The PDK used here is ASAP7 with modified .lib files: the timing, capacitance and power values were changed, while the .lef, .gds and wire RC files are unchanged. All results below are for the modified .lib, and differ from what the original PDK gives.

## src/rtl/pipelined_dadda_multiplier.sv

```systemverilog
// ---------------------------------------------------------------------------
// pipelined_dadda_multiplier
//
// Three-stage WIDTH x WIDTH multiplier with a valid/ready stream interface.
//   S1: partial-product AND array, registered
//   S2: Dadda column reduction (heights 2,3,4,6,9,13,...) to two rows, registered
//   S3: carry-propagate add of the two rows, registered into product
//
// Build option: define DADDA_SIGNED_EN to add Baugh-Wooley signed
// multiplication, selected per operand pair by signed_mode. Without it,
// every operation is unsigned and signed_mode is ignored.
//
// Parameters
//   WIDTH        operand width, 4..16
// Ports
//   clock        rising-edge clock
//   reset        synchronous, active-high reset
//   A, B         operands (WIDTH bits)
//   signed_mode  1: operands are two's complement (only with DADDA_SIGNED_EN)
//   in_valid     operand pair valid
//   in_ready     block accepts an operand pair this cycle
//   product      full 2*WIDTH-bit result
//   out_valid    product valid
//   out_ready    consumer takes product this cycle
// ---------------------------------------------------------------------------
module pipelined_dadda_multiplier #(
   parameter int WIDTH = 4
) (
   input  logic                 clock,
   input  logic                 reset,
   input  logic [WIDTH-1:0]     A,
   input  logic [WIDTH-1:0]     B,
   input  logic                 signed_mode,
   input  logic                 in_valid,
   output logic                 in_ready,
   output logic [2*WIDTH-1:0]   product,
   output logic                 out_valid,
   input  logic                 out_ready
);

   localparam int W2   = 2 * WIDTH;
   // Tallest column is WIDTH bits; one spare bit keeps the shift-in pushes safe.
   localparam int MAXH = WIDTH + 1;

   // Dadda target heights: d(0)=2, d(s+1)=floor(1.5*d(s)).
   function automatic int dadda_height(input int s);
      int d;
      d = 2;
      for (int i = 0; i < s; i++) begin
         d = (d * 3) / 2;
      end
      return d;
   endfunction

   logic                w_advance;
   logic [WIDTH-1:0]    w_pp [WIDTH];
   logic [W2-1:0]       w_row0;
   logic [W2-1:0]       w_row1;

   logic                r_v1;
   logic                r_v2;
   logic [WIDTH-1:0]    r_pp [WIDTH];
   logic [W2-1:0]       r_row0;
   logic [W2-1:0]       r_row1;
   logic                w_corr;

   // The whole pipe moves as one; it only stalls when a finished result is
   // waiting on the consumer. in_ready is also held low while in reset.
   assign w_advance = !out_valid || out_ready;
   assign in_ready  = w_advance && !reset;

   // ------------------------------------------------------------------------
   // S1 partial products. Row i holds A & B[i], weight 2^i.
   // ------------------------------------------------------------------------
`ifdef DADDA_SIGNED_EN
   logic r_corr;

   // Baugh-Wooley: invert every term that has exactly one sign bit.
   localparam logic [WIDTH-1:0] MSB_ONLY = {1'b1, {(WIDTH-1){1'b0}}};

   for (genvar gi = 0; gi < WIDTH; gi++) begin : g_pp_row
      localparam logic [WIDTH-1:0] INV_MASK = (gi == WIDTH-1) ? ~MSB_ONLY : MSB_ONLY;
      assign w_pp[gi] = ({WIDTH{B[gi]}} & A) ^ ({WIDTH{signed_mode}} & INV_MASK);
   end

   assign w_corr = r_corr;
`else
   logic w_unused_signed_mode;
   assign w_unused_signed_mode = signed_mode;

   for (genvar gi = 0; gi < WIDTH; gi++) begin : g_pp_row
      assign w_pp[gi] = {WIDTH{B[gi]}} & A;
   end

   assign w_corr = 1'b0;
`endif

   // ------------------------------------------------------------------------
   // S2 Dadda reduction. Each column is a small bit bag: bits are pushed in
   // at the LSB and popped from the LSB, so the order inside a column is
   // irrelevant and unused positions stay zero.
   // ------------------------------------------------------------------------
   always_comb begin : dadda_reduce
      logic [MAXH-1:0] col [W2];
      logic [MAXH-1:0] nxt [W2];
      int              ht  [W2];
      int              nh  [W2];
      int              d;
      logic            x, y, z, sum, carry;

      x      = 1'b0;
      y      = 1'b0;
      z      = 1'b0;
      sum    = 1'b0;
      carry  = 1'b0;
      d      = 0;
      w_row0 = '0;
      w_row1 = '0;

      for (int c = 0; c < W2; c++) begin
         col[c] = '0;
         nxt[c] = '0;
         ht[c]  = 0;
         nh[c]  = 0;
      end

      for (int i = 0; i < WIDTH; i++) begin
         for (int j = 0; j < WIDTH; j++) begin
            col[i+j] = (col[i+j] << 1) | MAXH'(r_pp[i][j]);
            ht[i+j]  = ht[i+j] + 1;
         end
      end

      // Baugh-Wooley correction constants: +2^WIDTH and +2^(2*WIDTH-1).
      if (w_corr) begin
         col[WIDTH]  = (col[WIDTH] << 1) | MAXH'(1'b1);
         ht[WIDTH]   = ht[WIDTH] + 1;
         col[W2-1]   = (col[W2-1] << 1) | MAXH'(1'b1);
         ht[W2-1]    = ht[W2-1] + 1;
      end

      // Stages whose target is not below the current height are no-ops.
      for (int s = 6; s >= 0; s--) begin
         d = dadda_height(s);
         for (int c = 0; c < W2; c++) begin
            nxt[c] = '0;
            nh[c]  = 0;
         end
         for (int c = 0; c < W2; c++) begin
            // nh[c] already counts carries arriving from column c-1.
            for (int k = 0; k < MAXH; k++) begin
               if ((ht[c] + nh[c] > d) && (ht[c] >= 2)) begin
                  x = col[c][0];
                  y = col[c][1];
                  if ((ht[c] + nh[c] - d >= 2) && (ht[c] >= 3)) begin
                     z      = col[c][2];
                     col[c] = col[c] >> 3;
                     ht[c]  = ht[c] - 3;
                     sum    = x ^ y ^ z;
                     carry  = (x & y) | (x & z) | (y & z);
                  end else begin
                     col[c] = col[c] >> 2;
                     ht[c]  = ht[c] - 2;
                     sum    = x ^ y;
                     carry  = x & y;
                  end
                  nxt[c] = (nxt[c] << 1) | MAXH'(sum);
                  nh[c]  = nh[c] + 1;
                  // Carries out of the top column are beyond 2*WIDTH bits.
                  if (c < W2 - 1) begin
                     nxt[c+1] = (nxt[c+1] << 1) | MAXH'(carry);
                     nh[c+1]  = nh[c+1] + 1;
                  end
               end
            end
            for (int k = 0; k < MAXH; k++) begin
               if (ht[c] > 0) begin
                  nxt[c] = (nxt[c] << 1) | MAXH'(col[c][0]);
                  col[c] = col[c] >> 1;
                  ht[c]  = ht[c] - 1;
                  nh[c]  = nh[c] + 1;
               end
            end
         end
         for (int c = 0; c < W2; c++) begin
            col[c] = nxt[c];
            ht[c]  = nh[c];
         end
      end

      for (int c = 0; c < W2; c++) begin
         w_row0[c] = col[c][0];
         w_row1[c] = col[c][1];
      end
   end

   // ------------------------------------------------------------------------
   // Pipeline registers. Data registers load don't-care on idle cycles; only
   // the valid bits decide what is ever presented.
   // ------------------------------------------------------------------------
   always_ff @(posedge clock) begin
      if (reset) begin
         r_v1      <= 1'b0;
         r_v2      <= 1'b0;
         out_valid <= 1'b0;
         product   <= '0;
      end else if (w_advance) begin
         r_v1      <= in_valid;
         r_v2      <= r_v1;
         out_valid <= r_v2;
         product   <= r_row0 + r_row1;
      end
   end

   always_ff @(posedge clock) begin
      if (w_advance) begin
         r_pp   <= w_pp;
         r_row0 <= w_row0;
         r_row1 <= w_row1;
`ifdef DADDA_SIGNED_EN
         r_corr <= signed_mode;
`endif
      end
   end

endmodule

```

## config.mk

```make
export PLATFORM = asap7
export DESIGN_NAME = pipelined_dadda_multiplier
export DESIGN_NICKNAME = d
export VERILOG_FILES = /design/src/rtl/pipelined_dadda_multiplier.sv
export SDC_FILE = /design/constraint.sdc
export NUM_CORES = 1
export LEC_CHECK = 0
export BUFFER_PORTS_ARGS = -buffer_cell BUFx4_ASAP7_75t_R
export CAP_MARGIN = 20
export CORE_ASPECT_RATIO = 1.75
export CORE_MARGIN = 1
export CORE_UTILIZATION = 53
export CORNER = WC
export DETAILED_ROUTE_END_ITERATION = 10
export GPL_TIMING_DRIVEN = 0
export PLACE_DENSITY = 0.77
export SLEW_MARGIN = 15
export SYNTH_ARGS = -nofsm -noshare
export SYNTH_HDL_FRONTEND = slang
export SYNTH_SLANG_ARGS = --single-unit
export WC_NLDM_LIB_FILES = /design/modified/asap7sc7p5t_AO_RVT_SS_nldm_211120.lib /design/modified/asap7sc7p5t_INVBUF_RVT_SS_nldm_220122.lib /design/modified/asap7sc7p5t_OA_RVT_SS_nldm_211120.lib /design/modified/asap7sc7p5t_SIMPLE_RVT_SS_nldm_211120.lib /design/modified/asap7sc7p5t_SEQ_RVT_SS_nldm_220123.lib
```

## constraint.sdc

```tcl
# times in ps, capacitances in fF
create_clock -name clock -period 440 [get_ports clock]
set_input_delay 22 -clock clock [delete_from_list [all_inputs] [get_ports clock]]
set_output_delay 22 -clock clock [all_outputs]
set_load 10 [all_outputs]
```

## asap7_excerpts/config.mk

```make
# Excerpt of asap7/config.mk
# A value set with ?= is a default, which the design's own settings replace.
export DONT_USE_CELLS          = *x1p*_ASAP7* *xp*_ASAP7*
export DONT_USE_CELLS          += SDF* ICG*
export IO_PLACER_H             ?= M4
export IO_PLACER_V             ?= M5
export PLACE_DENSITY ?= 0.60
export MIN_ROUTING_LAYER       ?= M2
export MIN_CLK_ROUTING_LAYER   ?= M4
export MAX_ROUTING_LAYER       ?= M7
```

## asap7_excerpts/tech.lef

```lef
# Excerpt of asap7/lef/asap7_tech_1x_201209.lef
LAYER M1
  TYPE ROUTING ;
  DIRECTION VERTICAL ;
  PITCH 0.036 ;
  WIDTH 0.018 ;
END M1
LAYER M2
  TYPE ROUTING ;
  DIRECTION HORIZONTAL ;
  WIDTH 0.018 ;
  PITCH 0.045 0.036 ;
END M2
LAYER M3
  TYPE ROUTING ;
  DIRECTION VERTICAL ;
  PITCH 0.036 ;
  WIDTH 0.018 ;
END M3
LAYER M4
  TYPE ROUTING ;
  DIRECTION HORIZONTAL ;
  PITCH 0.048 ;
  WIDTH 0.024 ;
END M4
LAYER M5
  TYPE ROUTING ;
  DIRECTION VERTICAL ;
  PITCH 0.048 ;
  WIDTH 0.024 ;
END M5
LAYER M6
  TYPE ROUTING ;
  DIRECTION HORIZONTAL ;
  PITCH 0.064 ;
  WIDTH 0.032 ;
END M6
LAYER M7
  TYPE ROUTING ;
  DIRECTION VERTICAL ;
  PITCH 0.064 ;
  WIDTH 0.032 ;
  TYPE ROUTING ;
  DIRECTION VERTICAL ;
END M7
# Excerpt of asap7/lef/asap7sc7p5t_28_R_1x_220121a.lef
SITE asap7sc7p5t
  CLASS CORE ;
  SIZE 0.054 BY 0.270 ;
END asap7sc7p5t
```

## asap7_excerpts/setRC.tcl

```tcl
# Excerpt of asap7/setRC.tcl
# Resistance in kohm and capacitance in fF, per um of wire. Final timing uses extracted values instead.
set_layer_rc -layer M2 -resistance 4.62311E-02 -capacitance 1.84542E-01
set_layer_rc -layer M3 -resistance 3.63251E-02 -capacitance 1.53955E-01
set_layer_rc -layer M4 -resistance 2.03083E-02 -capacitance 1.89434E-01
set_layer_rc -layer M5 -resistance 1.93005E-02 -capacitance 1.71593E-01
set_layer_rc -layer M6 -resistance 1.18619E-02 -capacitance 1.76146E-01
set_layer_rc -layer M7 -resistance 1.25311E-02 -capacitance 1.47030E-01
set_wire_rc -signal -resistance 3.23151E-02 -capacitance 1.73323E-01
set_wire_rc -clock -resistance 5.13971E-02 -capacitance 1.44549E-01
```

## asap7_excerpts/modified/cells.lib

```liberty
/* modified .lib (not the original values) */
/* An excerpt, not the whole library; the values are the modified ones that the flow read. It holds,
   for a selection of cell families, the type with the most total area after synthesis of the first
   run. Some cells of the worst setup path after layout of the first run are included. Delay tables
   are given for some arcs of that path, cut to the rows and columns near its slews and loads. Where
   several tables fit an arc's edges, the slowest sets its delay; tables that set no delay on this
   path are left out. The other tables are samples, cut to their first index points. All files have
   the units and conditions of the first. Everything else is left out. */
/* /design/modified/asap7sc7p5t_AO_RVT_SS_nldm_211120.lib (modified) */
library (asap7sc7p5t_AO_RVT_SS_nldm_211120) {
  delay_model : table_lookup;
  capacitive_load_unit (1,ff);
  leakage_power_unit : "1pW";
  time_unit : "1ps";
  voltage_unit : "1V";
  input_threshold_pct_fall : 50;
  input_threshold_pct_rise : 50;
  nom_voltage : 0.63;
  output_threshold_pct_fall : 50;
  output_threshold_pct_rise : 50;
  slew_lower_threshold_pct_fall : 10;
  slew_lower_threshold_pct_rise : 10;
  slew_upper_threshold_pct_fall : 90;
  slew_upper_threshold_pct_rise : 90;
  lu_table_template (delay_template_7x7_x1) {
    variable_1 : input_net_transition;
    variable_2 : total_output_net_capacitance;
  }
  power_lut_template (power_template_7x7_x1) {
    variable_1 : input_transition_time;
    variable_2 : total_output_net_capacitance;
  }
  cell (AO21x1_ASAP7_75t_R) {
    area : 0.08748;
    leakage_power () {
      value : 1148.81;
    }
    pin (Y) {
      direction : output;
      function : "(A1 * A2) + (B)";
      timing () {
        related_pin : "A2";
        timing_sense : positive_unate;
        timing_type : combinational;
        cell_fall (delay_template_7x7_x1) {
          index_1 ("10, 20, 40");
          index_2 ("0.72, 1.44");
          values ( \
            "48.2977, 55.7265", \
            "52.9763, 60.3876", \
            "62.2926, 69.6057" \
          );
        }
      }
      internal_power () {
        related_pin : "B";
        when : "(!A1 * !A2)";
        rise_power (power_template_7x7_x1) {
          index_1 ("5, 10, 20");
          index_2 ("0.72, 1.44");
          values ( \
            "0.0743107, 0.0767484", \
            "0.0721581, 0.0746902", \
            "0.0682005, 0.0704408" \
          );
        }
      }
    }
    pin (A1) {
      direction : input;
      capacitance : 0.637987;
      rise_capacitance : 0.637987;
      fall_capacitance : 0.628754;
    }
    pin (A2) {
      direction : input;
      capacitance : 0.655032;
      rise_capacitance : 0.654737;
      fall_capacitance : 0.655032;
    }
    pin (B) {
      direction : input;
      capacitance : 0.656135;
      rise_capacitance : 0.651423;
      fall_capacitance : 0.656135;
    }
  }
}
/* /design/modified/asap7sc7p5t_INVBUF_RVT_SS_nldm_220122.lib (modified) */
library (asap7sc7p5t_INVBUF_RVT_SS_nldm_211120) {
  lu_table_template (delay_template_7x7_x1) {
    variable_1 : input_net_transition;
    variable_2 : total_output_net_capacitance;
  }
  cell (BUFx2_ASAP7_75t_R) {
    area : 0.0729;
    leakage_power () {
      value : 1584.16;
    }
    pin (Y) {
      direction : output;
      function : "A";
      timing () {
        related_pin : "A";
        timing_sense : positive_unate;
        timing_type : combinational;
        cell_rise (delay_template_7x7_x1) {
          index_1 ("5, 10");
          index_2 ("1.44, 2.88, 5.76");
          values ( \
            "27.8241, 33.8635, 44.8766", \
            "29.9868, 36.0532, 46.953" \
          );
        }
      }
    }
    pin (A) {
      direction : input;
      capacitance : 0.562215;
      rise_capacitance : 0.562215;
      fall_capacitance : 0.562076;
    }
  }
  cell (INVx1_ASAP7_75t_R) {
    area : 0.04374;
    leakage_power () {
      value : 933.449;
    }
    pin (Y) {
      direction : output;
      function : "!A";
      timing () {
        related_pin : "A";
        timing_sense : negative_unate;
        timing_type : combinational;
        cell_rise (delay_template_7x7_x1) {
          index_1 ("5, 10, 20");
          index_2 ("0.72, 1.44, 2.88");
          values ( \
            "13.6124, 20.0339, 32.7138", \
            "16.0365, 22.5024, 35.1968", \
            "20.8377, 27.4395, 40.1624" \
          );
        }
      }
    }
    pin (A) {
      direction : input;
      capacitance : 0.515102;
      rise_capacitance : 0.515102;
      fall_capacitance : 0.51452;
    }
  }
}
/* /design/modified/asap7sc7p5t_OA_RVT_SS_nldm_211120.lib (modified) */
library (asap7sc7p5t_OA_RVT_SS_nldm_211120) {
  lu_table_template (delay_template_7x7_x1) {
    variable_1 : input_net_transition;
    variable_2 : total_output_net_capacitance;
  }
  cell (OA211x2_ASAP7_75t_R) {
    area : 0.11664;
    leakage_power () {
      value : 1863.12;
    }
    pin (Y) {
      direction : output;
      function : "(A1 * B * C) + (A2 * B * C)";
      timing () {
        related_pin : "A1";
        timing_sense : positive_unate;
        timing_type : combinational;
        cell_rise (delay_template_7x7_x1) {
          index_1 ("5, 10");
          index_2 ("1.44, 2.88");
          values ( \
            "33.2938, 39.0354", \
            "34.5148, 40.2423" \
          );
        }
      }
    }
    pin (A1) {
      direction : input;
      capacitance : 0.38464;
      rise_capacitance : 0.382546;
      fall_capacitance : 0.38464;
    }
    pin (A2) {
      direction : input;
      capacitance : 0.409193;
      rise_capacitance : 0.409193;
      fall_capacitance : 0.40881;
    }
    pin (B) {
      direction : input;
      capacitance : 0.310201;
      rise_capacitance : 0.310201;
      fall_capacitance : 0.305945;
    }
    pin (C) {
      direction : input;
      capacitance : 0.318883;
      rise_capacitance : 0.318883;
      fall_capacitance : 0.313029;
    }
  }
}
/* /design/modified/asap7sc7p5t_SIMPLE_RVT_SS_nldm_211120.lib (modified) */
library (asap7sc7p5t_SIMPLE_RVT_SS_nldm_211120) {
  lu_table_template (delay_template_7x7_x1) {
    variable_1 : input_net_transition;
    variable_2 : total_output_net_capacitance;
  }
  power_lut_template (power_template_7x7_x1) {
    variable_1 : input_transition_time;
    variable_2 : total_output_net_capacitance;
  }
  cell (AND2x2_ASAP7_75t_R) {
    area : 0.08748;
    pin (Y) {
      direction : output;
      function : "(A * B)";
      timing () {
        related_pin : "B";
        timing_sense : positive_unate;
        timing_type : combinational;
        cell_fall (delay_template_7x7_x1) {
          index_1 ("10, 20, 40");
          index_2 ("1.44, 2.88, 5.76");
          values ( \
            "34.3521, 39.7137, 48.7882", \
            "38.4278, 43.7867, 52.882", \
            "46.6372, 51.8979, 60.89" \
          );
        }
      }
    }
    pin (A) {
      direction : input;
      capacitance : 0.398271;
      rise_capacitance : 0.398271;
      fall_capacitance : 0.389067;
    }
    pin (B) {
      direction : input;
      capacitance : 0.436445;
      rise_capacitance : 0.436;
      fall_capacitance : 0.436445;
    }
  }
  cell (AND3x1_ASAP7_75t_R) {
    area : 0.08748;
    leakage_power () {
      value : 1115.77;
    }
    pin (Y) {
      direction : output;
      function : "(A * B * C)";
      internal_power () {
        related_pin : "C";
        rise_power (power_template_7x7_x1) {
          index_1 ("5, 10");
          index_2 ("0.72, 1.44");
          values ( \
            "0.0735016, 0.076233", \
            "0.0717475, 0.0744182" \
          );
        }
      }
    }
    pin (A) {
      direction : input;
      capacitance : 0.488315;
      rise_capacitance : 0.486871;
      fall_capacitance : 0.488315;
    }
    pin (B) {
      direction : input;
      capacitance : 0.454908;
      rise_capacitance : 0.454908;
      fall_capacitance : 0.446766;
    }
    pin (C) {
      direction : input;
      capacitance : 0.454205;
      rise_capacitance : 0.454205;
      fall_capacitance : 0.444489;
    }
  }
  cell (FAx1_ASAP7_75t_R) {
    area : 0.20412;
    leakage_power () {
      value : 2989.03;
    }
    pin (CON) {
      direction : output;
      function : "(!A * !B) + (!A * !CI) + (!B * !CI)";
      timing () {
        related_pin : "A";
        timing_sense : negative_unate;
        timing_type : combinational;
        when : "(B * !CI)";
        cell_rise (delay_template_7x7_x1) {
          index_1 ("20, 40");
          index_2 ("1.44, 2.88");
          values ( \
            "49.0893, 70.1121", \
            "55.2137, 76.2797" \
          );
        }
      }
    }
    pin (SN) {
      direction : output;
      function : "(A * B * !CI) + (A * !B * CI) + (!A * B * CI) + (!A * !B * !CI)";
    }
    pin (A) {
      direction : input;
      capacitance : 1.84956;
      rise_capacitance : 1.84956;
      fall_capacitance : 1.84593;
    }
    pin (B) {
      direction : input;
      capacitance : 2.02375;
      rise_capacitance : 2.02263;
      fall_capacitance : 2.02375;
    }
    pin (CI) {
      direction : input;
      capacitance : 1.53571;
      rise_capacitance : 1.53065;
      fall_capacitance : 1.53571;
    }
  }
  cell (NAND2x1_ASAP7_75t_R) {
    area : 0.08748;
    leakage_power () {
      value : 1274.88;
    }
    pin (Y) {
      direction : output;
      function : "(!A) + (!B)";
      timing () {
        related_pin : "A";
        timing_sense : negative_unate;
        timing_type : combinational;
        cell_rise (delay_template_7x7_x1) {
          index_1 ("5, 10");
          index_2 ("0.72, 1.44");
          values ( \
            "25.3616, 33.4034", \
            "28.1474, 36.2583" \
          );
        }
      }
    }
    pin (A) {
      direction : input;
      capacitance : 0.998891;
      rise_capacitance : 0.998891;
      fall_capacitance : 0.963814;
    }
    pin (B) {
      direction : input;
      capacitance : 0.9984;
      rise_capacitance : 0.9983;
      fall_capacitance : 0.9984;
    }
  }
  cell (NOR2x1_ASAP7_75t_R) {
    area : 0.08748;
    leakage_power () {
      value : 1339;
    }
    pin (Y) {
      direction : output;
      function : "(!A * !B)";
      timing () {
        related_pin : "A";
        timing_sense : negative_unate;
        timing_type : combinational;
        cell_rise (delay_template_7x7_x1) {
          index_1 ("5, 10, 20");
          index_2 ("0.72, 1.44");
          values ( \
            "20.7776, 27.7063", \
            "23.2094, 30.1895", \
            "27.4193, 34.4515" \
          );
        }
      }
    }
    pin (A) {
      direction : input;
      capacitance : 1.07183;
      rise_capacitance : 1.04092;
      fall_capacitance : 1.07183;
    }
    pin (B) {
      direction : input;
      capacitance : 1.08945;
      rise_capacitance : 1.08945;
      fall_capacitance : 1.08748;
    }
  }
  cell (OR2x2_ASAP7_75t_R) {
    area : 0.08748;
    leakage_power () {
      value : 1837.36;
    }
    pin (Y) {
      direction : output;
      function : "(A) + (B)";
    }
    pin (A) {
      direction : input;
      capacitance : 0.572371;
      rise_capacitance : 0.562218;
      fall_capacitance : 0.572371;
    }
    pin (B) {
      direction : input;
      capacitance : 0.589053;
      rise_capacitance : 0.589053;
      fall_capacitance : 0.587836;
    }
  }
  cell (OR2x6_ASAP7_75t_R) {
    area : 0.17496;
    pin (Y) {
      direction : output;
      function : "(A) + (B)";
      timing () {
        related_pin : "B";
        timing_sense : positive_unate;
        timing_type : combinational;
        cell_fall (delay_template_7x7_x1) {
          index_1 ("40, 80");
          index_2 ("2.88, 5.76");
          values ( \
            "63.8593, 69.631", \
            "75.4165, 81.3476" \
          );
        }
      }
    }
    pin (A) {
      direction : input;
      capacitance : 1.14873;
      rise_capacitance : 1.14873;
      fall_capacitance : 1.14784;
    }
    pin (B) {
      direction : input;
      capacitance : 1.13142;
      rise_capacitance : 1.11301;
      fall_capacitance : 1.13142;
    }
  }
  cell (XNOR2x1_ASAP7_75t_R) {
    area : 0.17496;
    pin (Y) {
      direction : output;
      function : "(A * B) + (!A * !B)";
      timing () {
        related_pin : "B";
        timing_sense : positive_unate;
        timing_type : combinational;
        when : "A";
        cell_rise (delay_template_7x7_x1) {
          index_1 ("80, 160, 320");
          index_2 ("0.72, 1.44");
          values ( \
            "71.1659, 76.5943", \
            "89.3792, 95.1228", \
            "115.109, 121.601" \
          );
        }
      }
    }
    pin (A) {
      direction : input;
      capacitance : 1.7971;
      rise_capacitance : 1.78168;
      fall_capacitance : 1.7971;
    }
    pin (B) {
      direction : input;
      capacitance : 1.80848;
      rise_capacitance : 1.80105;
      fall_capacitance : 1.80848;
    }
  }
  cell (XNOR2x2_ASAP7_75t_R) {
    area : 0.16038;
    pin (Y) {
      direction : output;
      function : "(A * B) + (!A * !B)";
      timing () {
        related_pin : "B";
        timing_sense : negative_unate;
        timing_type : combinational;
        when : "!A";
        cell_fall (delay_template_7x7_x1) {
          index_1 ("40, 80");
          index_2 ("1.44, 2.88, 5.76");
          values ( \
            "98.7983, 107.826, 122.373", \
            "111.24, 120.215, 134.759" \
          );
        }
      }
    }
    pin (A) {
      direction : input;
      capacitance : 1.16383;
      rise_capacitance : 1.16278;
      fall_capacitance : 1.16383;
    }
    pin (B) {
      direction : input;
      capacitance : 1.10784;
      rise_capacitance : 1.10784;
      fall_capacitance : 0.998006;
    }
  }
  cell (XOR2x2_ASAP7_75t_R) {
    area : 0.16038;
    leakage_power () {
      value : 2863.63;
    }
    pin (Y) {
      direction : output;
      function : "(A * !B) + (!A * B)";
    }
    pin (A) {
      direction : input;
      capacitance : 1.09296;
      rise_capacitance : 1.01072;
      fall_capacitance : 1.09296;
    }
    pin (B) {
      direction : input;
      capacitance : 1.16249;
      rise_capacitance : 1.16249;
      fall_capacitance : 1.15217;
    }
  }
}
/* /design/modified/asap7sc7p5t_SEQ_RVT_SS_nldm_220123.lib (modified) */
library (asap7sc7p5t_SEQ_RVT_SS_nldm_220123) {
  lu_table_template (delay_template_7x7) {
    variable_1 : input_net_transition;
    variable_2 : total_output_net_capacitance;
  }
  power_lut_template (passive_power_template_7x1) {
    variable_1 : input_transition_time;
  }
  cell (DFFHQNx1_ASAP7_75t_R) {
    area : 0.2916;
    leakage_power () {
      value : 4627.91;
    }
    pin (QN) {
      direction : output;
      function : "IQN";
      timing () {
        related_pin : "CLK";
        timing_sense : non_unate;
        timing_type : rising_edge;
        cell_fall (delay_template_7x7) {
          index_1 ("40, 80");
          index_2 ("1.44, 2.88");
          values ( \
            "79.6608, 91.306", \
            "89.1219, 100.762" \
          );
        }
      }
    }
    pin (CLK) {
      direction : input;
      capacitance : 0.460037;
      rise_capacitance : 0.459964;
      fall_capacitance : 0.460037;
      internal_power () {
        when : "(!D * !QN)";
        fall_power (passive_power_template_7x1) {
          index_1 ("5, 10, 20");
          values ( \
            "0.374581, 0.372835, 0.369435" \
          );
        }
      }
    }
    pin (D) {
      direction : input;
      capacitance : 0.540468;
      rise_capacitance : 0.540468;
      fall_capacitance : 0.534217;
    }
    ff (IQN,IQNN) {
      clocked_on : "CLK";
      next_state : "!D";
    }
  }
}
```

Results with the modified .lib:
After elaboration in Yosys (flattened, before gate mapping)
Index checks and enable logic that the tools add are counted.
- register bits after elaboration: 40
- logic and storage cells: 115
- add/sub/neg operators: 1
- bitwise gates (word level): 100
- reduce and logical (&&, ||, !) cells: 4
- operators by type and width (kind ; number):
    2-bit by 1-bit bitwise OR with 2-bit output ; 41
    3-bit by 1-bit bitwise OR with 3-bit output ; 22
    4-bit by 1-bit bitwise OR with 4-bit output ; 6
    4-bit AND ; 4
    1-bit AND ; 12
    1-bit XOR ; 9
    7-bit by 7-bit adder with 8-bit output ; 1
    1-bit bitwise OR ; 6
    1-bit zero test ; 2
    1-bit logical AND ; 1
    1-bit logical OR ; 1

Logic depth before layout (Yosys ltp)
Gate-level depths: netlist of the first run.
- word-level depth: 25
- mapped depth: 8

Least setup slack after synthesis of the first run
No wires, ideal clock.
- path kind: reg-to-reg
- start: register r_row0[1]
- end: register product[5]
- setup time: 7.9 ps
- cell stages (with the launch flop): 9
- path slack: -65.5 ps
- data arrival time: 497.6 ps
- path through: DFFHQNx1 -> OR2x6 -> FAx1 -> INVx1 -> MAJx2 -> MAJx2 -> XNOR2x1 -> OA211x2 -> BUFx2
- word-level cells in the longest chain between the ends: 1
- ends and longest elaborated chain (element ; line ; RTL):
    start, declared ; 63 ; logic [W2-1:0] r_row0;
    start signal, assigned ; 218 ; r_row0 <= w_row0;
    7-bit by 7-bit adder with 8-bit output ; 211 ; product <= r_row0 + r_row1;
    end signal, assigned ; 211 ;
    end, declared ; 36 ; output logic [2*WIDTH-1:0] product,
Every way passes these cells.
A chain may end at the register's enable or synchronous reset.

Final worst setup path of the first run
- start: register r_row0[1]
- end: register product[3]
Same word-level chain as after synthesis.

The excerpt's cells in the synthesized netlist of the first run
- cells by type (library cell ; number ; total area (um2)):
    DFFHQNx1 ; 40 ; 11.664
    AO21x1 ; 21 ; 1.837
    AND3x1 ; 16 ; 1.400
    INVx1 ; 28 ; 1.225
    BUFx2 ; 14 ; 1.021
    NAND2x1 ; 11 ; 0.962
    XOR2x2 ; 6 ; 0.962
    OA211x2 ; 8 ; 0.933
    FAx1 ; 4 ; 0.816
    AND2x2 ; 8 ; 0.700
    NOR2x1 ; 6 ; 0.525
    OR2x2 ; 6 ; 0.525
    XNOR2x1 ; 3 ; 0.525
    XNOR2x2 ; 3 ; 0.481
    OR2x6 ; 1 ; 0.175
    types not in the excerpt (17) ; 36 ; 4.709
    total ; 211 ; 28.460

Cell delays on the worst setup path of the routed design of the first run
Extracted parasitics: loads include the wires, and delays are computed at the effective capacitance, not at the whole load.
- path kind: reg-to-reg
- clock arrival at the launching flip-flop: 93.3 ps
- arcs (library cell ; arc ; edge in and out ; input wire delay (ps) ; slew at the input (ps) ; output load (fF) ; arc delay (ps) ; arrival at the output (ps)):
    DFFHQNx1 ; CLK to QN ; rise to fall ; 0.0 ; 65.4 ; 1.87 ; 89.1 ; 182.4
    OR2x6 ; B to Y ; fall to fall ; 0.2 ; 40.5 ; 2.56 ; 63.3 ; 245.9
    FAx1 ; A to CON ; fall to rise ; 0.1 ; 22.9 ; 2.57 ; 66.5 ; 312.5
    XNOR2x1 ; B to Y ; rise to rise ; 0.2 ; 122.0 ; 1.22 ; 84.6 ; 397.3
    XNOR2x2 ; B to Y ; rise to fall ; 0.1 ; 67.2 ; 0.71 ; 102.7 ; 500.1
    AO21x1 ; A2 to Y ; fall to fall ; 0.1 ; 25.6 ; 0.46 ; 52.9 ; 553.0
    AND2x2 ; B to Y ; fall to fall ; 0.0 ; 22.0 ; 0.61 ; 36.2 ; 589.2
- data arrival time: 589.2 ps
- data required time: 535.7 ps
- path slack: -53.5 ps

Results with the modified .lib:
==> flow_summary.json, run 1 <==
{
  "root_buffer": "BUFx2",
  "m3_length_um": 248,
  "grt_pass1_vias": 1718,
  "cellLeakagePower_uw": 0.426,
  "pwr-share-clk": 0.202,
  "crit_family": "XOR/XNOR gates",
  "cts_made_buffers": 5,
  "rsz0062_at_grt": "true",
  "start_util": 0.547,
  "fin_crit_sh": 1.12,
  "viasPerCell": 5.29,
  "worst-setup-path-type": "reg2reg",
  "cp-start-kind": "register",
  "power_density_nw_per_um2": 5850,
  "finalClockSkew_ps": 10.1,
  "htree_levels": 2,
  "fin_crit_ps": 493,
  "wire_per_inst_um": 1.35,
  "die_h_um": 11.7,
  "cp.required_ps": 536,
  "startpoint": "r_row0[1]",
  "fmax_mhz": 2030,
  "hold_viol": 0,
  "worstPathMaxFanout": 2,
  "pwr-share-comb": 0.356,
  "violations": "setup timing",
  "p_int_uw": 127,
  "dr.first_iter.drc_count": 31,
  "grt_use_m2": 0.107,
  "grt_usage": 0.0642,
  "wirelength_um": 428,
  "m4_usage": 0.0180,
  "p_sw_frac": 0.355,
  "die_area_um2": 88.2,
  "hold_path_class": "in2reg",
  "slew_viol_final": 0,
  "drive_above_1_share": 0.425,
  "slowest_stage": "XNOR2x2",
  "grt-busiest-layer": "M3",
  "n_antenna_cell": 0,
  "synthDistinctLibCells": 32,
  "grt_max_degree": 20,
  "area_growth_pct": 18.8,
  "regToRegStartpoint": "r_row0[1]",
  "clockBufferDepth": 2,
  "tns_ps": -91.3,
  "io_buffers": 21,
  "core_area_um2": 52.1,
  "timing.reg2reg.setup_slack_ps": -53,
  "route.detailed.drc": 0,
  "cts_tree": "done",
  "crit_path_max_incr_delay_ps": 103,
  "p_seq_frac": 0.443,
  "syn_avg_cell_area_um2": 0.135,
  "m4WireLength_um": 20,
  "critPathCaptureType": "register",
  "place_ws_ps": -84.6,
  "power_switching_uw": 70.2,
  "io_pins": 23,
  "vias": 1677,
  "ant_nets": 0,
  "status": "complete, but fails checks",
  "p_total_uw": 198,
  "grt-ovfl-total": 0,
  "final_area_um2": 33.8,
  "clkTransAtPathRegs_ps": 68,
  "gp_congestion": 0.547,
  "drtPass1Iterations": 4,
  "hold_start": "reset",
  "stdcell_count": 317,
  "synth-seq-cells": 40,
  "cts_sinks": 40,
  "grtUsagem3": 0.154,
  "place_inst": 302,
  "setup_viol": 3,
  "ys.warnings.count": 1,
  "ys_seq_area_frac": 0.410,
  "rows": 35,
  "synth_cells": 211,
  "nets": 263,
  "irDropWorstVdd_uv": 3070,
  "m2Wirelength_um": 144,
  "clk_latency_ps": 95,
  "dp_hpwl_um": 331,
  "synth_nets": 228,
  "tightest_slew_ps": 122,
  "timing.final.ws_setup_ps": -53.5,
  "cp_cell_sequence": "OR2x6 -> FAx1 -> XNOR2x1 -> XNOR2x2 -> AO21x1 -> AND2x2",
  "crit_buf_inv": 0,
  "placed_cell_area_um2": 32.7,
  "grt_pass1_wl_um": 721,
  "synth_area_um2": 28.5,
  "arrival_ps": 589,
  "maxCapViolCount": 0,
  "timing.slew.headroom": 0.619,
  "die-width_um": 7.54
}
## worst paths after layout
kind | endpoint | cells past startpoint
max reg2reg | product[3] | 6
min reg2reg | r_row0[6] | 2
min | out_valid | 4
max | product[3] | 6
## flip-flops by register name (all words and copies together), names as in the netlist
signal	flops
out_valid	1
r_v1	1
product	8
r_v2	1
r_row0	7
r_row1	6
r_pp	15
dadda_reduce.col	1
## per-stage QoR
step                      utilization  hold slack (ps)
after global routing            0.650             2.58
after floorplan                     -             19.5
after global placement          0.627             62.9
after CTS                       0.642             4.77
final                           0.650             5.85
after detailed placement        0.627             64.3
## worst register-to-register path: cells and delay by family (launching register included)
kind | cells | stage delay, ps
xor gates and xnor gates | 2 | 188
and+or+nand+nor | 2 | 100
DFF | 1 | 89
adders and majority gates | 1 | 67
AOI/OAI and AO/OA | 1 | 53
## Yosys cell counts (all sizes together)
cell type	count	area, um2
AND2	9	0.846
AND3	16	1.40
AND5	1	0.117
AO21	21	1.84
AO211	1	0.233
AO221	1	0.146
AOI21	5	0.583
AOI211	1	0.175
BUF	21	1.84
DFFHQN	40	11.7
FA	4	0.816
INV	28	1.22
MAJ	5	0.656
NAND2	11	0.962
NOR2	6	0.525
OA21	6	0.612
OA211	8	0.933
OA22	1	0.146
OA221	1	0.233
OA31	2	0.437
OAI21	2	0.233
OR2	7	0.700
OR3	2	0.175
XNOR2	6	1.01
XOR2	6	0.962
## power by group through the flow
stage | sequential, uW | combinational (uW) | clock (uW)
3_5_place_dp | 90.7 | 69.7 | 0
3_3_place_gp | 90.6 | 69.1 | 0
6_report | 87.6 | 70.4 | 39.9
4_1_cts | 87.7 | 70.2 | 40.7
5_1_grt | 88.4 | 73.4 | 42.6
2_1_floorplan | 90.1 | 58.1 | 0
## repair_timing
action                     4_1_cts  5_1_grt
resized for setup                2        2
setup buffers                    3        5
hold buffers                     2        0
pin swaps                        9        3
hold endpoints to repair         2        0
setup endpoints to repair        4        5
## metal layers
metal | share of wire | vias up
M7 | 0 | -
M6 | 0 | 0
M5 | 0.035 | 0
M4 | 0.047 | 10
M3 | 0.58 | 46
M2 | 0.34 | 889
M1 | - | 732
## cells by family after synthesis
kind of cell | count (synthesis) | share of synthesized area
compound gates | 49 | 0.196
xor+xnor | 12 | 0.0692
simple gates | 52 | 0.166
flops | 40 | 0.410
fa+ha+maj | 9 | 0.0517
buf+inv | 49 | 0.108
## cell usage in the layout, fill, tap and decap left out
cell type	Yosys	layout
OAI21x1	2	2
OA31x2	2	2
OR2x6	1	1
OR3x1	2	2
XOR2x2	6	6
INVx4	0	1
OR2x2	6	6
XNOR2x1	3	3
BUFx2	14	24
AND5x1	1	1
DFFHQNx1	40	40
NAND2x1	11	11
FAx1	4	4
AND2x4	1	1
INVx1	28	29
AO211x2	1	1
AOI211x1	1	1
AOI21x1	5	5
XNOR2x2	3	3
NOR2x1	6	6
AO221x1	1	1
OA211x2	8	8
AND3x1	16	16
BUFx4	0	21
OA21x2	6	6
AND2x2	8	8
INVx3	0	1
BUFx3	2	3
BUFx4f	2	2
BUFx5	1	1
OA22x2	1	1
BUFx6f	2	3
AO21x1	21	21
OA221x2	1	1
MAJx2	5	5
## final cells by class
class / count / area [um2]
timing repair buffer: 31 / 2.89
multi-input combinational: 122 / 13.7
sequential: 40 / 11.7
buffer: 18 / 1.69
inverter: 28 / 1.22
clock inverter: 3 / 0.204
clock buffer: 5 / 0.365
fill: 300 / 18.2
tap: 70 / 2.04
No activity file was read; power rests on OpenSTA's default activity.
==> inputs of run 2 (changes only) <==
Settings changed: ABC_AREA from default to 1, CORE_UTILIZATION 53 to 55, SKIP_CTS_REPAIR_TIMING from default to 1.
Clock period 440 ps to 608 ps, I/O delays scaled along.
Results with the modified .lib:
==> run 2 against run 1 <==
- the flow now finishes without violations
- final cell count is 2.2% higher
- non-clock buffer count is 17 lower
- clock power is 23% lower
- sequential cell count stayed put
- sequential share of layout area is 0.70 points higher
- die area is 3.6% lower
- sequential power is 29% lower
- worst setup slack better by 230 ps
- first-iteration DRC count is 19% higher
- wire length is 4.9% lower
- final area is 2.0% lower
- largest power group unchanged
- combinational power is 38% lower
==> flow_summary.json, run 2 <==
{
  "tns_ps": 0,
  "rows": 34,
  "gp_congestion": 0.526,
  "cts_made_buffers": 5,
  "synthTopCellsByArea": "DFFHQNx1 (41%), OAI21x1 (14%), INVx1 (7.6%)",
  "nets": 272,
  "cts_sinks": 40,
  "die_h_um": 11.5,
  "pwr-share-clk": 0.224,
  "grt_pass1_vias": 1683,
  "crit_buf_inv": 3,
  "crit_family": "buffers and inverters",
  "root_buffer": "BUFx2",
  "cts_tree": "done",
  "ys.flop_type": "DFFHQNx1",
  "die_area_um2": 85.0,
  "yosysMostFrequentCell": "INVx1",
  "clockBufferDepth": 2,
  "drive_above_1_share": 0.305,
  "r2r-end": "product[5]",
  "wirelength_um": 407,
  "regToRegStartpoint": "r_row1[1]",
  "final_common_cell": "INVx1",
  "pwr-share-comb": 0.317,
  "regMostFlops": "r_pp",
  "grt-ovfl-total": 0,
  "vias": 1746,
  "worst-setup-path-type": "reg2out",
  "irDropWorstVdd_uv": 1650,
  "hold_viol": 0,
  "regArea_um2": 11.7,
  "synthArstFlopShare": 0,
  "ant_nets": 0,
  "most-common-layout-cells": "INVx1 (51), DFFHQNx1 (40), OAI21x1 (35)",
  "tightest_slew_ps": 115,
  "die-width_um": 7.41,
  "endpoint": "in_ready",
  "arrival_ps": 398,
  "drtPass1Iterations": 2,
  "cp_cell_sequence": "INVx1 -> AO21x1 -> INVx1 -> BUFx4",
  "slowest_stage": "DFFHQNx1",
  "timing.slew.headroom": 0.640,
  "synthDistinctLibCells": 25,
  "synth_cells": 224,
  "dr.first_iter.drc_count": 37,
  "finalClockSkew_ps": 8.10,
  "cp-start-kind": "register",
  "power_switching_uw": 47.8,
  "start_util": 0.574,
  "synth-seq-cells": 40,
  "fin_crit_sh": 0.705,
  "cellLeakagePower_uw": 0.419,
  "ys_top_cells_by_count": "INVx1 (49), DFFHQNx1 (40), OAI21x1 (35)",
  "n_antenna_cell": 0,
  "cp.required_ps": 578,
  "wire_per_inst_um": 1.26,
  "startpoint": "out_valid",
  "syn_avg_cell_area_um2": 0.126,
  "synth_area_um2": 28.2,
  "multi_input_area_um2": 13.5,
  "crit_path_max_incr_delay_ps": 98,
  "area_growth_pct": 17.6,
  "core_area_um2": 49.1,
  "p_int_uw": 88.2,
  "route.detailed.drc": 0,
  "viasPerCell": 5.39,
  "grt_pass1_wl_um": 699,
  "status": "completed",
  "dp_hpwl_um": 335,
  "clk_latency_ps": 91,
  "yosys.area.top_type": "DFFHQNx1",
  "synth_top_area_frac": 0.414,
  "slew_viol_final": 0,
  "final_area_um2": 33.1,
  "synth_nets": 241,
  "p_sw_frac": 0.350,
  "timing.critical_path.depth": 4,
  "power_density_nw_per_um2": 4110,
  "ys_seq_area_frac": 0.414,
  "largest_reg_flops": 15,
  "setup_viol": 0,
  "largest_registers": "r_pp x15, product x8, r_row0 x7",
  "timing.reg2reg.setup_slack_ps": 195,
  "worstPathMaxFanout": 5,
  "cp_common_cell": "INVx1",
  "p_seq_frac": 0.458,
  "grt_max_degree": 12,
  "hold_path_class": "in2reg",
  "io_buffers": 21,
  "maxCapViolCount": 0,
  "ys.warnings.count": 1,
  "clkTransAtPathRegs_ps": 58,
  "htree_levels": 2,
  "io_pins": 23,
  "ff2ff_path_depth": 8,
  "fin_crit_ps": 429,
  "grt_usage": 0.0645,
  "fmax_mhz": 2330,
  "critPathCaptureType": "output pin",
  "placed_cell_area_um2": 32.3,
  "fillers": 272,
  "rsz0062_at_grt": "false"
}
## run 2: changes by cell type after synthesis, moves of 9 or more
cell,change
AND3x1,-14
AO21x1,-12
BUFx2,-9
INVx1,+21
OA21x2,+11
OAI21x1,+33
OR3x1,+16
## run 2: metrics by stage
stage          setup slack, ps  total power (uW)  std cells  hold slack, ps   util
2_1_floorplan              179              99.8        224            27.9      -
3_3_place_gp               202               107        313            65.3  0.658
3_5_place_dp               202               108        313            66.1  0.658
4_1_cts                    178               137        321           -26.2  0.671
5_1_grt                    163               141        324            17.3  0.675
6_report                   179               136        324            21.2  0.675
## run 2: tightest hold or removal path: cells and delay by family
kind	cells	cell delay, ps
AO/OA/AOI/OAI	1	11
buffers and inverters	2	61
AND/OR/NAND/NOR	1	35
## run 2: metal layers
| layer | wire length, um | track usage | share of wire | vias to the layer above |
|---|---|---|---|---|
| M1 | - | - | - | 761 |
| M7 | 0 | 0 | 0 | - |
| M6 | 0 | 0 | 0 | 0 |
| M2 | 138 | 0.125 | 0.34 | 913 |
| M4 | 23 | 0.0227 | 0.057 | 17 |
| M5 | 11 | 0.0241 | 0.027 | 0 |
| M3 | 233 | 0.140 | 0.57 | 55 |
## run 2: logic make-up (layout without fill, tap and decap cells)
| logic type | count (synthesis) | after routing | share of synthesized area |
|---|---|---|---|
| buf+inv | 59 | 91 | 0.106 |
| compound gates | 68 | 68 | 0.270 |
| flops | 40 | 40 | 0.414 |
| xor+xnor | 5 | 5 | 0.0285 |
| fa+ha+maj | 5 | 5 | 0.0336 |
| simple gates | 47 | 47 | 0.148 |
## run 2: worst min path at each step
stage                    from   endpoint  cells past startpoint
finish              out_ready  r_row0[0]                      4
global route        out_ready  r_row0[0]                      4
CTS                     reset  out_valid                      2
detailed placement    r_pp[5]    r_pp[5]                      1
global placement      r_pp[5]    r_pp[5]                      1
floorplan               reset  out_valid                      1
## run 2: power by group through the flow
stage	registers [uW]	clock network, uW	logic [uW]
6_report	62.5	30.6	43.3
2_1_floorplan	64.1	0	35.6
3_5_place_dp	64.6	0	43.2
3_3_place_gp	64.5	0	42.9
4_1_cts	62.6	31.0	43.3
5_1_grt	63.0	32.7	45.6
## run 2: area by class of cell
cell class,instances,area share
Buffer,8,0.0216
Clock buffer,6,0.0163
Inverter,51,0.0682
Multi-Input combinational cell,125,0.408
Sequential cell,40,0.352
Tap cell,68,0.0598
Timing Repair Buffer,24,0.0713
Clock inverter,2,0.00264
==> inputs of run 3 (changes only) <==
Settings changed: CORE_UTILIZATION 55 to 53.
Clock period 608 ps to 380 ps, I/O delays scaled along.
Results with the modified .lib:
==> run 3 against run 2 <==
- the run now ends with setup timing unresolved
- clock power rose by 41%
- register-to-register slack got worse by 200 ps
- power up 58%
- non-clock buffer count rose by 10
- worst setup slack worse by 180 ps
- worst hold slack worse by 16 ps
==> flow_summary.json, run 3 (same netlist as run 2, synthesis figures left out) <==
{
  "status": "complete, but fails checks",
  "violations": "setup timing",
  "p_int_uw": 136,
  "dp_hpwl_um": 343,
  "cts_sinks": 40,
  "htree_levels": 2,
  "vias": 1819,
  "maxCapViolCount": 0,
  "grt_pass1_vias": 1759,
  "grt-ovfl-total": 0,
  "top_layer": "M5",
  "n_antenna_cell": 0,
  "grt_pass1_wl_um": 714,
  "pwr-share-clk": 0.201,
  "io_buffers": 21,
  "wirelength_um": 423,
  "largest_registers": "r_pp x15, product x8, r_row0 x7",
  "timing.slew.headroom": 0.637,
  "cts_made_buffers": 5,
  "timing.final.ws_setup_ps": -4.64,
  "route.detailed.drc": 0,
  "fmax_mhz": 2600,
  "die-width_um": 7.51,
  "hold_path_class": "in2reg",
  "worstPathMaxFanout": 3,
  "wire_per_inst_um": 1.26,
  "m4WireLength_um": 23,
  "drive_above_1_share": 0.355,
  "grt_max_degree": 12,
  "place_ws_ps": -22.5,
  "regMostFlops": "r_pp",
  "fin_crit_sh": 1.01,
  "dr.first_iter.drc_count": 16,
  "root_buffer": "BUFx2",
  "rsz0062_at_grt": "true",
  "cellLeakagePower_uw": 0.435,
  "hold_slack_ps": 5.08,
  "worst-setup-path-type": "reg2reg",
  "power_switching_uw": 78.4,
  "core_area_um2": 51.5,
  "largest_reg_flops": 15,
  "hold_viol": 0,
  "critPathCaptureType": "register",
  "cts_tree": "done",
  "arrival_ps": 460,
  "fin_crit_ps": 385,
  "p_sw_frac": 0.364,
  "rows": 35,
  "cp.required_ps": 455,
  "die_h_um": 11.6,
  "nets": 282,
  "ant_nets": 0,
  "fillers": 278,
  "power_density_nw_per_um2": 6320,
  "m2Wirelength_um": 140,
  "area_growth_pct": 20.7,
  "drtPass1Iterations": 2,
  "cp-start-kind": "register",
  "die_area_um2": 87.4,
  "start_util": 0.547,
  "setup_viol": 2,
  "p_seq_frac": 0.464,
  "final_common_cell": "INVx1",
  "tightest_slew_ps": 116,
  "io_pins": 23,
  "viasPerCell": 5.43,
  "gp_congestion": 0.514,
  "irDropWorstVdd_uv": 3640,
  "slew_viol_final": 0,
  "clkTransAtPathRegs_ps": 63,
  "most-common-layout-cells": "INVx1 (45), DFFHQNx1 (40), OAI21x1 (35)",
  "grt_usage": 0.0616,
  "finalClockSkew_ps": 9.76,
  "clockBufferDepth": 2,
  "clk_latency_ps": 93,
  "m3_length_um": 247,
  "pwr-share-comb": 0.335
}
-- run 3: per-stage QoR --
| stage | total power, uW | setup TNS, ps | utilization | instances | cell area (um2) |
|---|---|---|---|---|---|
| after global routing | 222 | -75.1 | 0.660 | 335 | 34.0 |
| after floorplan | 159 | 0 | - | 224 | 28.2 |
| final | 215 | -8.35 | 0.660 | 335 | 34.0 |
| after global placement | 172 | -34.2 | 0.628 | 315 | 32.4 |
| after detailed placement | 173 | -47.2 | 0.628 | 315 | 32.4 |
| after CTS | 213 | -126 | 0.638 | 322 | 32.9 |
-- run 3: layout make-up --
| class | instances | area, um2 | share of cell area |
|---|---|---|---|
| multi-input combinational | 125 | 13.6 | 0.400 |
| sequential | 40 | 11.7 | 0.343 |
| timing repair buffer | 34 | 3.13 | 0.0922 |
| inverter | 51 | 2.33 | 0.0686 |
| tap | 70 | 2.04 | 0.0600 |
| buffer | 8 | 0.758 | 0.0223 |
| clock buffer | 5 | 0.365 | 0.0107 |
| clock inverter | 2 | 0.117 | 0.00343 |
-- run 3: per-layer routing --
layer / GRT usage / vias up
M1: - / 780
M2: 0.106 / 982
M3: 0.145 / 43
M4: 0.0214 / 14
M5: 0.0225 / 0
M6: 0 / 0
M7: 0 / -
-- run 3: path summary, 6_finish.rpt --
kind / startpoint / end / slack [ps] / depth (start not counted)
worst max-delay path: r_pp[15] / r_row0[3] / -5 / 4
worst max register to register: r_pp[15] / r_row0[3] / -5 / 4
worst min register to register: r_pp[5] / r_pp[5] / 65 / 1
worst min-delay path: out_ready / r_row0[0] / 5 / 4
-- run 3: power groups by stage --
stage                     registers (uW)  clock network [uW]  logic (uW)
final                               99.8                43.2        72.0
after global routing                 101                46.0        75.6
after CTS                            100                43.7        69.4
after detailed placement             103                   0        69.3
after global placement               103                   0        68.5
after floorplan                      103                   0        56.9
-- run 3: critical path, cell delays in order (launching register included) --
cell and delay [ps]:
DFFHQNx1 97, XOR2x2 100, FAx1 84, NAND2x1 52, OA21x2 35
